--- src/rtl/ecc_secded_pkg.sv ---
// Shared constants, types and the Hamming check-bit function for the 64x8 SECDED decoder.
// Latency: none (package only).
// Backpressure: not applicable.
package ecc_secded_pkg;

  localparam int DATA_W = 64;
  localparam int CHK_W  = 8;
  localparam int HAM_W  = 7;
  localparam int CW_LEN = 71;

  // Codeword position (1..71) of each data bit.
  typedef logic [DATA_W-1:0][HAM_W-1:0] pos_tbl_t;
  // For each Hamming check bit, the set of data bits it covers.
  typedef logic [HAM_W-1:0][DATA_W-1:0] mask_tbl_t;

  // Word entering the decode stage.
  typedef struct packed {
    logic              vld;
    logic              correct_n;
    logic [DATA_W-1:0] dat;
    logic [CHK_W-1:0]  chk;
  } in_word_t;

  // Registered result presented on the output ports.
  typedef struct packed {
    logic              vld;
    logic              sbit;
    logic              dbit;
    logic [CHK_W-1:0]  syn;
    logic [DATA_W-1:0] dat;
  } out_word_t;

  // Data bits occupy the non-power-of-two positions in ascending order.
  function automatic pos_tbl_t build_pos_table();
    pos_tbl_t t;
    int       k;
    t = '0;
    k = 0;
    for (int p = 1; p <= CW_LEN; p++) begin
      if ((p & (p - 1)) != 0) begin
        t[k] = p[HAM_W-1:0];
        k++;
      end
    end
    return t;
  endfunction

  localparam pos_tbl_t DATA_POS = build_pos_table();

  // Check bit j covers every data bit whose position has bit j set.
  function automatic mask_tbl_t build_chk_mask();
    mask_tbl_t m;
    m = '0;
    for (int i = 0; i < DATA_W; i++) begin
      for (int j = 0; j < HAM_W; j++) begin
        m[j][i] = DATA_POS[i][j];
      end
    end
    return m;
  endfunction

  localparam mask_tbl_t CHK_MASK = build_chk_mask();

  // The 7 Hamming check bits an encoder would produce for this data word.
  function automatic logic [HAM_W-1:0] calc_chk7(input logic [DATA_W-1:0] data);
    logic [HAM_W-1:0] c;
    for (int j = 0; j < HAM_W; j++) begin
      c[j] = ^(data & CHK_MASK[j]);
    end
    return c;
  endfunction

endpackage

--- src/rtl/ecc_secded_syndrome.sv ---
// Syndrome, overall parity and one-hot data flip mask for one received 72-bit word.
// Latency: combinational.
// Backpressure: none; evaluates whatever is presented.
module ecc_secded_syndrome
  import ecc_secded_pkg::*;
(
  input  logic [DATA_W-1:0] data,
  input  logic [CHK_W-1:0]  chk,
  output logic [HAM_W-1:0]  syn,
  output logic              par,
  output logic [DATA_W-1:0] flip_mask
);

  // The mask only hits when the syndrome names a data position; check-bit
  // positions and out-of-range syndromes leave it all-zero.
  always_comb begin
    syn       = calc_chk7(data) ^ chk[HAM_W-1:0];
    par       = ^{data, chk};
    flip_mask = '0;
    for (int i = 0; i < DATA_W; i++) begin
      flip_mask[i] = (syn == DATA_POS[i]);
    end
  end

endmodule

--- src/rtl/ecc_secded_dec_64x8.sv ---
// SECDED read-side decoder: corrects single-bit errors, flags uncorrectable ones, counts both.
// Latency: 2 cycles with C_REG_INPUT=1, 1 cycle with C_REG_INPUT=0 (enabled cycles only).
// Backpressure: none; one word per enabled cycle. ECC_ERR_CNT_EN enables the error counters.
module ecc_secded_dec_64x8
  import ecc_secded_pkg::*;
#(
  parameter int C_REG_INPUT = 1,
  parameter int C_CNT_WIDTH = 16
) (
  input  logic                   ecc_clk,
  input  logic                   ecc_reset,
  input  logic                   ecc_clken,
  input  logic                   ecc_valid_in,
  input  logic [DATA_W-1:0]      ecc_data_in,
  input  logic [CHK_W-1:0]       ecc_chkbits_in,
  input  logic                   ecc_correct_n,
  output logic                   ecc_valid_out,
  output logic [DATA_W-1:0]      ecc_data_out,
  output logic                   ecc_sbit_err,
  output logic                   ecc_dbit_err,
  output logic [CHK_W-1:0]       ecc_err_syndrome,
  input  logic                   ecc_cnt_clr,
  output logic [C_CNT_WIDTH-1:0] ecc_sbit_cnt,
  output logic [C_CNT_WIDTH-1:0] ecc_dbit_cnt
);

  in_word_t  in_cur;
  in_word_t  in_q;
  out_word_t out_nxt;
  out_word_t out_q;

  logic [HAM_W-1:0]  syn;
  logic              par;
  logic [DATA_W-1:0] flip_mask;
  logic              syn_in_range;

  assign in_cur = {ecc_valid_in, ecc_correct_n, ecc_data_in, ecc_chkbits_in};

  generate
    if (C_REG_INPUT != 0) begin : g_in_reg
      // Input stage; correct_n travels with its word so mode changes line up with data.
      always_ff @(posedge ecc_clk) begin
        if (ecc_reset) begin
          in_q <= '0;
        end else if (ecc_clken) begin
          in_q <= in_cur;
        end
      end
    end else begin : g_in_bypass
      assign in_q = in_cur;
    end
  endgenerate

  ecc_secded_syndrome u_syndrome (
    .data      (in_q.dat),
    .chk       (in_q.chk),
    .syn       (syn),
    .par       (par),
    .flip_mask (flip_mask)
  );

  assign syn_in_range = (syn <= 7'(CW_LEN));

  // Classify and correct. Odd parity with an in-range syndrome is a single error
  // (s=0 means chkbits[7], a power of two means a Hamming check bit); anything
  // else non-clean is uncorrectable. Flags are suppressed for invalid words.
  always_comb begin
    out_nxt      = '0;
    out_nxt.vld  = in_q.vld;
    out_nxt.sbit = in_q.vld & par & syn_in_range;
    out_nxt.dbit = in_q.vld & ((par & ~syn_in_range) | (~par & (syn != '0)));
    out_nxt.syn  = {par, syn};
    out_nxt.dat  = in_q.dat ^ (flip_mask & {DATA_W{par & ~in_q.correct_n}});
  end

  // Output stage; reset overrides the clock enable so an in-flight word is dropped.
  always_ff @(posedge ecc_clk) begin
    if (ecc_reset) begin
      out_q <= '0;
    end else if (ecc_clken) begin
      out_q <= out_nxt;
    end
  end

  assign ecc_valid_out    = out_q.vld;
  assign ecc_data_out     = out_q.dat;
  assign ecc_sbit_err     = out_q.sbit;
  assign ecc_dbit_err     = out_q.dbit;
  assign ecc_err_syndrome = out_q.syn;

`ifdef ECC_ERR_CNT_EN
  logic [C_CNT_WIDTH-1:0] sbit_cnt;
  logic [C_CNT_WIDTH-1:0] dbit_cnt;
  localparam logic [C_CNT_WIDTH-1:0] CNT_ONE = {{(C_CNT_WIDTH-1){1'b0}}, 1'b1};

  // Saturating counters bumped as each flagged word is loaded into the output
  // stage; clear beats a same-cycle increment and works even with clken low.
  always_ff @(posedge ecc_clk) begin
    if (ecc_reset || ecc_cnt_clr) begin
      sbit_cnt <= '0;
      dbit_cnt <= '0;
    end else if (ecc_clken) begin
      if (out_nxt.sbit && (sbit_cnt != '1)) begin
        sbit_cnt <= sbit_cnt + CNT_ONE;
      end
      if (out_nxt.dbit && (dbit_cnt != '1)) begin
        dbit_cnt <= dbit_cnt + CNT_ONE;
      end
    end
  end

  assign ecc_sbit_cnt = sbit_cnt;
  assign ecc_dbit_cnt = dbit_cnt;
`else
  logic unused_cnt_clr;
  assign unused_cnt_clr = ecc_cnt_clr;
  assign ecc_sbit_cnt   = '0;
  assign ecc_dbit_cnt   = '0;
`endif

endmodule
--- config.mk ---
export PLATFORM = asap7
export DESIGN_NAME = ecc_secded_dec_64x8
export DESIGN_NICKNAME = d
export VERILOG_FILES = /design/src/rtl/ecc_secded_pkg.sv /design/src/rtl/ecc_secded_syndrome.sv /design/src/rtl/ecc_secded_dec_64x8.sv
export SDC_FILE = /design/constraint.sdc
export NUM_CORES = 1
export LEC_CHECK = 0
export ABC_AREA = 0
export BUFFER_PORTS_ARGS = -buffer_cell BUFx2_ASAP7_75t_R
export CAP_MARGIN = 10
export CORE_AREA = 2 2 16.9 17.1
export CORNER = TC
export DETAILED_ROUTE_END_ITERATION = 10
export DIE_AREA = 0 0 18.9 19.1
export GPL_TIMING_DRIVEN = 0
export HOLD_SLACK_MARGIN = 8.0
export PLACE_DENSITY = 0.94
export SETUP_SLACK_MARGIN = 50.0
export SLEW_MARGIN = 20
export SYNTH_ARGS = -nofsm -noshare
export SYNTH_HDL_FRONTEND = slang
export SYNTH_SLANG_ARGS = --single-unit
--- constraint.sdc ---
# times in ps, capacitances in fF
create_clock -name ecc_clk -period 1205 [get_ports ecc_clk]
set_clock_uncertainty 5 [all_clocks]
set_input_delay 361.5 -clock ecc_clk [delete_from_list [all_inputs] [get_ports ecc_clk]]
set_output_delay 361.5 -clock ecc_clk [all_outputs]
set_load 5 [all_outputs]
==> results.md, run 1 <==
- After global routing the overflow that remains totals 0.
- For the pin with the worst max-slew slack, the measured transition is 80.52 ps.
- The largest area contributor in the synthesized netlist is DFFHQNx1.
- In the post-synthesis netlist, the biggest area contributors are DFFHQNx1 (33%), XNOR2x2 (14%), OA211x2 (13%).
- After synthesis, the share of flip-flops with an asynchronous set or reset is 0%.
- The floorplan has 55 rows.
- Global routing used 10.63% of the available tracks across all layers.
- Of the cells placed in the final design, the portion with a size suffix greater than 1 is 50.78%.
- The kind of end point of the critical path is an output port.
- The most numerous cell in the Yosys netlist is DFFHQNx1.
- The filler cell count is 946.
- The highest fanout seen on the critical path is 2.
- The initial utilization of the core area, before any placement, comes to 59.10%.
- The maximum clock frequency is 1793 MHz.
- The clock root buffer is BUFx4.
- The critical path is of the reg2out type.
- The H-tree depth is 4.
- The post-synthesis instance area is 129.8 um^2.
- The number of antenna diodes in the final layout is 0.
- The post-route setup TNS is 0 ps.
- The wire-length estimate of the detail-placed layout is 2511 um.
- For this run, the post-layout net count is 1217.
- In this run, post-CTS repair resized a total of 0 instances.
- The flow ran to the end, and the final reports show no timing, DRC or antenna violations.
- Synthesis inferred 149 register bits.
- Before antenna repair, the detailed router went through 4 iterations.
- The TritonCTS buffer count is 17.
- Setup repair after global routing left no endpoint under its margin.
- The placer congestion estimate is 0.6000.
- Clock latency on the worst-skew pair, taken at its later pin, is 87 ps.
- The chip height is 19.10 um.
- The area growth from synthesis to layout is 16.84%.
- The commonest cells after synthesis are DFFHQNx1 (149), OA211x2 (147), NAND2x1 (143).
- The max-slew violation total from the final report came to 0.
- In this run the remaining antenna-violating nets after routing total 0.
- The post-detailed-placement cell area is 145.3 um^2.
- In this run the horizontal extent of the chip is 18.90 um.
- STA puts the critical path data required time at 839 ps.
- The worst path in the final design needs a cycle of 557.6 ps, including I/O delays and setup.
- Summing all multi-input logic gate instances after layout gives 75.38 um^2.
- The power density of the placed cells is 5549 nW/um^2.
- The worst IR drop on VDD is 2.841 mV.
- For this run, the number of Yosys warnings is 1.
- Buffers added to address setup during post-CTS repair amount to 0.
- The average detailed-routed wire length per instance is 2.566 um.
- The post-placement setup slack is 583.0 ps.
- The clock edge transition at the registers on the reported setup and hold paths is 16 ps.
- The via count of the first global-routing pass was 8346.
- After clock tree synthesis, the flow added hold-fix buffers numbering 0.
- The maximum buffer depth of the clock tree is 2.
- The wire length after detailed routing is 3233 um.
- The area of the core is 219.7 um^2.
- In the routed design, unresolved DRC markers number 0.
- The synthesized design devotes to its leading area cell type 33.46% of total area.
- The part of the Yosys area used for sequential elements is 33.46%.
- The hold violation total from the final report is 0.
- The period utilization is 46.28%.
- The violation count after the first detailed-route iteration is 242.
- For this run, the leading register cell type out of synthesis is DFFHQNx1.
- The worst-case setup margin in the final layout is 647.4 ps.
- The floorplan step defined a die boundary enclosing 361.0 um^2.
- STA classifies the critical path startpoint as a register.
- For this run, the share of the core covered by cells in the final layout is 69.05%.
- The register area is 43.45 um^2.
- Once placement completed, the tool counted placed cells totaling 1230.
- The relative max-transition margin is 74.84%.
- The tool flagged a number of max-cap violations equal to 0.
- The count of cells in the finished layout, fillers not included, comes to 1260.
- Setup violations remaining at the end of the flow were counted as 0.
- The number of top-level design ports is 185.
- The synthesized area per cell is 0.1383 um^2.
- The number of sinks on the clock net is 149.
- The number of port buffers is 150.
- The cell leakage power is 130.2 nW.
- The path type of the worst min-delay path is reg2reg.
- The arrival time of data at the critical path endpoint is 191 ps.
- The number of different library cells in the post-synthesis netlist is 29.
- The first global-routing pass estimated 4783 um of wire.
- Synthesis produced 939 cells.
- The detailed router placed 9063 vias in this run.
- TritonCTS built the clock tree.
- With fillers left out, the area of the finished cells amounts to 151.7 um^2.
- Entering global routing, the biggest net connects 17 pins.
- The routed via count divided by cell count is 7.193.
## layout by cell type, fill, tap and decap left out, types with 2 or more instances in the layout
cell type | netlist | final
AND2x2 | 26 | 26
AND3x1 | 47 | 47
AND3x2 | 11 | 11
AND4x1 | 2 | 2
AO21x1 | 9 | 9
BUFx10 | 0 | 23
BUFx12f | 3 | 3
BUFx2 | 81 | 232
BUFx24 | 0 | 3
BUFx3 | 4 | 4
BUFx4f | 1 | 2
DFFHQNx1 | 149 | 149
INVx1 | 80 | 80
NAND2x1 | 143 | 143
NOR2x1 | 15 | 15
OA211x2 | 147 | 147
OR3x1 | 2 | 2
TIELOx1 | 1 | 32
XNOR2x1 | 84 | 84
XNOR2x2 | 112 | 112
XOR2x2 | 12 | 12
## layer usage
metal | routed length (um) | share of wire (%) | up-vias | track usage (%)
M1 | - | - | 3271 | -
M2 | 960 | 30 | 4746 | 20.90
M3 | 1597 | 49 | 866 | 22.10
M4 | 446 | 14 | 178 | 4.070
M5 | 227 | 7.0 | 2 | 4.792
M6 | 1 | 0.031 | 0 | 0
M7 | 0 | 0 | - | 0
## worst max-delay path: stages, from the launching register on
cell	delay, ps
DFFHQNx1	63
INVx1	14
BUFx2	29
## state kept, by name, indices dropped and copies added (netlist names)
| name | cells |
|---|---|
| ecc_sbit_err | 1 |
| ecc_dbit_err | 1 |
| in_q | 74 |
| ecc_err_syndrome | 8 |
| ecc_data_out | 64 |
| ecc_valid_out | 1 |
## cell type report
cell class / count / area share [%]
plain buffers: 91 / 4.930
clock buffers: 29 / 4.151
clock inverters: 1 / 0.04805
inverters: 80 / 2.306
multi-input cells: 618 / 49.68
flip-flops and latches: 149 / 28.64
well taps: 110 / 2.114
tie cells: 32 / 0.9225
repair buffers: 150 / 7.207
## path summary, 6_finish.rpt
| kind | from | end | slack, ps | cells past startpoint |
|---|---|---|---|---|
| max | ecc_err_syndrome[1]$_SDFFE_PP0P_ | ecc_err_syndrome[1] | 647 | 2 |
| min | ecc_sbit_err$_SDFFE_PP0P_ | ecc_sbit_err$_SDFFE_PP0P_ | 67 | 2 |
| max reg2reg | in_q[59]$_SDFFE_PP0P_ | ecc_data_out[5]$_SDFFE_PP0P_ | 695 | 12 |
| min reg2reg | ecc_sbit_err$_SDFFE_PP0P_ | ecc_sbit_err$_SDFFE_PP0P_ | 67 | 2 |
## report_power, final
part | total [W] | internal [W] | leakage, nW | switching (W)
sequential | 0.000182 | 0.000167 | 33.8 | 0.0000154
clock | 0.000167 | 0.000110 | 9.61 | 0.0000575
combinational | 0.000493 | 0.000219 | 86.8 | 0.000274
total | 0.000842 | 0.000495 | 130 | 0.000347
## kinds of logic (layout without fill, tap and decap cells)
kind of cell,Yosys count,count (layout),share of synthesized area [%]
other,1,32,0.03369
flip-flops,149,149,33.46
buffers and inverters,171,351,8.455
AO/OA/AOI/OAI,159,159,14.08
XOR/XNOR,209,209,26.77
AND/OR/NAND/NOR,250,250,17.20
## stage by stage
step	hold WS, ps	total power (W)
2_1_floorplan	57.61	0.0005899
3_3_place_gp	60.74	0.0006586
3_5_place_dp	63.13	0.0006651
4_1_cts	66.20	0.0008324
5_1_grt	68.16	0.0008572
6_report	67.26	0.0008418
Power figures use the tool's default switching activity.
==> run 2: changes to the inputs <==
--- a/config.mk
+++ b/config.mk
@@ -8,13 +8,13 @@
 export ABC_AREA = 0
 export BUFFER_PORTS_ARGS = -buffer_cell BUFx2_ASAP7_75t_R
 export CAP_MARGIN = 10
-export CORE_AREA = 2 2 16.9 17.1
+export CORE_AREA = 2 2 18 18.2
 export CORNER = TC
 export DETAILED_ROUTE_END_ITERATION = 10
-export DIE_AREA = 0 0 18.9 19.1
+export DIE_AREA = 0 0 20 20.2
 export GPL_TIMING_DRIVEN = 0
 export HOLD_SLACK_MARGIN = 8.0
-export PLACE_DENSITY = 0.94
+export PLACE_DENSITY = 0.87
 export SETUP_SLACK_MARGIN = 50.0
 export SLEW_MARGIN = 20
 export SYNTH_ARGS = -nofsm -noshare
==> constraint.sdc (replaced) <==
# times in ps, capacitances in fF
create_clock -name ecc_clk -period 460 [get_ports ecc_clk]
set_clock_uncertainty 5 [all_clocks]
set_input_delay 138 -clock ecc_clk [delete_from_list [all_inputs] [get_ports ecc_clk]]
set_output_delay 138 -clock ecc_clk [all_outputs]
set_load 5 [all_outputs]
==> results.md, run 2 (same netlist as run 1, synthesis figures left out) <==
- The hold violation total from the final report came to 0 (unchanged).
- The total number of placement rows came to 59 (+7.3%).
- The number of sinks on the clock net is 149 (unchanged).
- The count of cells along the worst hold path is 2 (unchanged).
- The via count of the first global-routing pass is 8850 (+6.0%).
- The shortest clock period the worst path allows after layout is 491.3 ps.
- The clock root buffer is BUFx4.
- The setup-violating endpoint count in the final report is 66 (+66).
- The classification of the worst setup path is reg2reg.
- Derived from the worst setup path, the maximum achievable clock frequency is 2036 MHz.
- The setup slack of the worst register-to-register path is -31 ps (-727 ps).
- The post-layout utilization of the core is 65.00% (-4.1 points).
- The cell leakage power is 151.1 nW (+16%).
- The highest fanout seen on the critical path is 7 (+5).
- The required time of the critical path came to 527 ps (-312 ps).
- The startpoint of the worst-slack reg-to-reg timing path is in_q[25]$_SDFFE_PP0P_.
- In the layout the commonest cells are BUFx2 (230), OA211x2 (147), NAND2x1 (143).
- The routed via count divided by cell count is 7.425 (+3.2%).
- The end point of the critical path is ecc_data_out[24]$_SDFFE_PP0P_.
- For this design, the slowest cell found on the critical path is DFFHQNx1.
- The footprint of the multi-input gates was 79.88 um^2 (+6.0%).
- The number of antenna repair diodes is 0 (unchanged).
- The run finished, with violations left.
- The clock edge transition at the registers on the reported setup and hold paths is 16 ps (about the same).
- The max-slew violation total from the final report is 0 (unchanged).
- The critical path goes through BUFx3 -> XOR2x2 -> XNOR2x2 -> XNOR2x1 -> XNOR2x1 -> XNOR2x1 -> XNOR2x2 -> AND2x4 -> OR2x6 -> BUFx12f -> BUFx12f -> AND3x1 -> XNOR2x1 -> OA211x2.
- In this run the worst setup path begins at in_q[25]$_SDFFE_PP0P_.
- The period utilization is 106.8%.
- The pin count of the biggest net entering global routing came to 17 (unchanged).
- The total iterations of the first detailed-routing run is 4 (unchanged).
- The total non-filler cell area in the finished layout is 164.9 um^2 (+8.7%).
- The flip-flop count of the largest register, all copies and words added was 74 (unchanged).
- The number of top-level design ports is 185 (unchanged).
- The count of max-cap constraint violations came to 0 (unchanged).
- The final hold slack is 65.08 ps (-2.174 ps).
- The violation count after the first detailed-route iteration is 222 (-8.3%).
- The count of nets after finishing is 1314 (+8.0%).
- The checks that failed: negative setup slack.
- The H-tree depth came to 4 (unchanged).
- The initial cell density of the core is 51.17% (-7.9 points).
- The global-route wire length before repair is 5202 um (+8.8%).
- Setup repair after global routing could not meet its margin everywhere.
- The cell that appears most often on the critical path is XNOR2x1.
- The estimated wirelength of the detail-placed design is 2536 um (+1.0%).
- The remaining design rule violation count is 0 (unchanged).
- The arrival time of data at the critical path endpoint is 558 ps (+367 ps).
- The register with the most flip-flops in the final layout is in_q.
- The average detailed-routed wire length per instance was 2.916 um (+14%).
- The post-detailed-placement cell area is 146.5 um^2 (+0.81%).
- The path type of the worst min-delay path is reg2reg.
- The register area is 43.78 um^2 (+0.77%).
- The number of port buffers was 150 (unchanged).
- The aggregate global-route resource usage was 10.36% (-0.27 points).
- The filler cell count was 964 (+1.9%).
- The worst-case setup margin in the final layout is -31.25 ps (-678.6 ps).
- The relative max-transition margin is 71.22% (-3.6 points).
- The count of non-filler cells in the finished layout came to 1365 (+8.3%).
- The maximum buffer depth of the clock tree came to 2 (unchanged).
- The post-placement setup slack is -35.84 ps (-618.9 ps).
- The floorplan die area is 404.0 um^2 (+12%).
- The CTS tree is built.
- The growth of design area from synthesis to finish is 27.03%.
- The worst IR drop on VDD is 8.313 mV (+190%).
- The wire length after detailed routing is 3981 um (+23%).
- The slew at the pin closest to its max-slew limit is 92.11 ps (+11.58 ps).
- The longest individual stage delay on the worst path is 65 ps (+3 ps).
- The chip height is 20.20 um (+5.8%).
- The number of cells on the worst reg-to-reg path is 14 (+2).
- The destination of the worst register-to-register timing path is ecc_data_out[24]$_SDFFE_PP0P_.
- The latest clock arrival within the worst-skew pair is 87 ps (about the same).
- The width of the chip came to 20 um (+5.8%).
- The worst setup path is captured at a register.
- The TritonCTS buffer count came to 17 (unchanged).
- The residual antenna-violating net count after detailed routing is 0 (unchanged).
- The sum of overflow across all layers after global routing came to 0 (unchanged).
- The library cell used most frequently in the layout, excluding fill and tap cells, is BUFx2.
- The placer congestion estimate is 0.5910 (-1.5%).
- The power density of the placed cells is 16600 nW/um^2 (+200%).
- The startpoint type of the worst setup path is a register.
- The detailed-route via count is 10140 (+12%).
- The area of the core is 253.8 um^2 (+15%).
- The number of cells after detailed placement is 1238 (+0.65%).
- The fraction of final layout cells sized beyond drive strength 1 is 59.18% (+8.4 points).
-- run 2: layer usage --
| layer | up-vias | GRT usage [%] | routed length (um) |
|---|---|---|---|
| M5 | 2 | 5.534 | 380 |
| M6 | 2 | 0 | 0 |
| M3 | 1069 | 21.14 | 1909 |
| M4 | 261 | 4.067 | 568 |
| M1 | 3470 | - | - |
| M7 | - | 0 | 0 |
| M2 | 5331 | 20.01 | 1123 |
-- run 2: per-stage QoR --
| stage | total power, W | setup TNS, ps |
|---|---|---|
| 2_1_floorplan | 0.001624 | -175.2 |
| 3_3_place_gp | 0.001800 | -1652 |
| 3_5_place_dp | 0.001815 | -1752 |
| 4_1_cts | 0.002468 | -569.2 |
| 5_1_grt | 0.002772 | -1754 |
| 6_report | 0.002739 | -1537 |
-- run 2: layout make-up --
cell class,count,share of cell area (%)
clock buffers,23,2.440
plain buffers,91,4.773
well taps,118,2.086
clock inverters,7,0.3536
flip-flops and latches,149,26.54
tie cells,32,0.8486
repair buffers,247,12.40
inverters,80,2.121
multi-input cells,618,48.43
-- run 2: worst min path at each step --
stage / from / endpoint / slack [ps]
finish: ecc_sbit_err$_SDFFE_PP0P_ / ecc_sbit_err$_SDFFE_PP0P_ / 65
global route: ecc_sbit_err$_SDFFE_PP0P_ / ecc_sbit_err$_SDFFE_PP0P_ / 67
CTS: ecc_sbit_err$_SDFFE_PP0P_ / ecc_sbit_err$_SDFFE_PP0P_ / 61
detailed placement: ecc_sbit_err$_SDFFE_PP0P_ / ecc_sbit_err$_SDFFE_PP0P_ / 61
global placement: ecc_sbit_err$_SDFFE_PP0P_ / ecc_sbit_err$_SDFFE_PP0P_ / 59
floorplan: ecc_sbit_err$_SDFFE_PP0P_ / ecc_sbit_err$_SDFFE_PP0P_ / 58
-- run 2: repair_timing --
item / in CTS / in global routing
gates cloned: 4 / 2
endpoints found under the setup margin: 66 / 67
resized for setup: 58 / 32
setup buffers: 59 / 32
hold buffers: 0 / 0
pin swaps: 41 / 48
-- run 2: worst max-delay path, delay by kind of cell, from the launching register on --
| family | cells | cell delay (ps) |
|---|---|---|
| AOI/OAI and AO/OA | 1 | 30 |
| and+or+nand+nor | 3 | 80 |
| buffers and inverters | 3 | 68 |
| DFF | 1 | 65 |
| xor gates and xnor gates | 7 | 223 |
-- run 2: report_power, final --
part           internal [W]  total [W]  switching, W  leakage (nW)
clock network      0.000182   0.000338      0.000156          6.48
logic              0.000956    0.00193      0.000970           110
registers          0.000438   0.000474     0.0000366          35.0
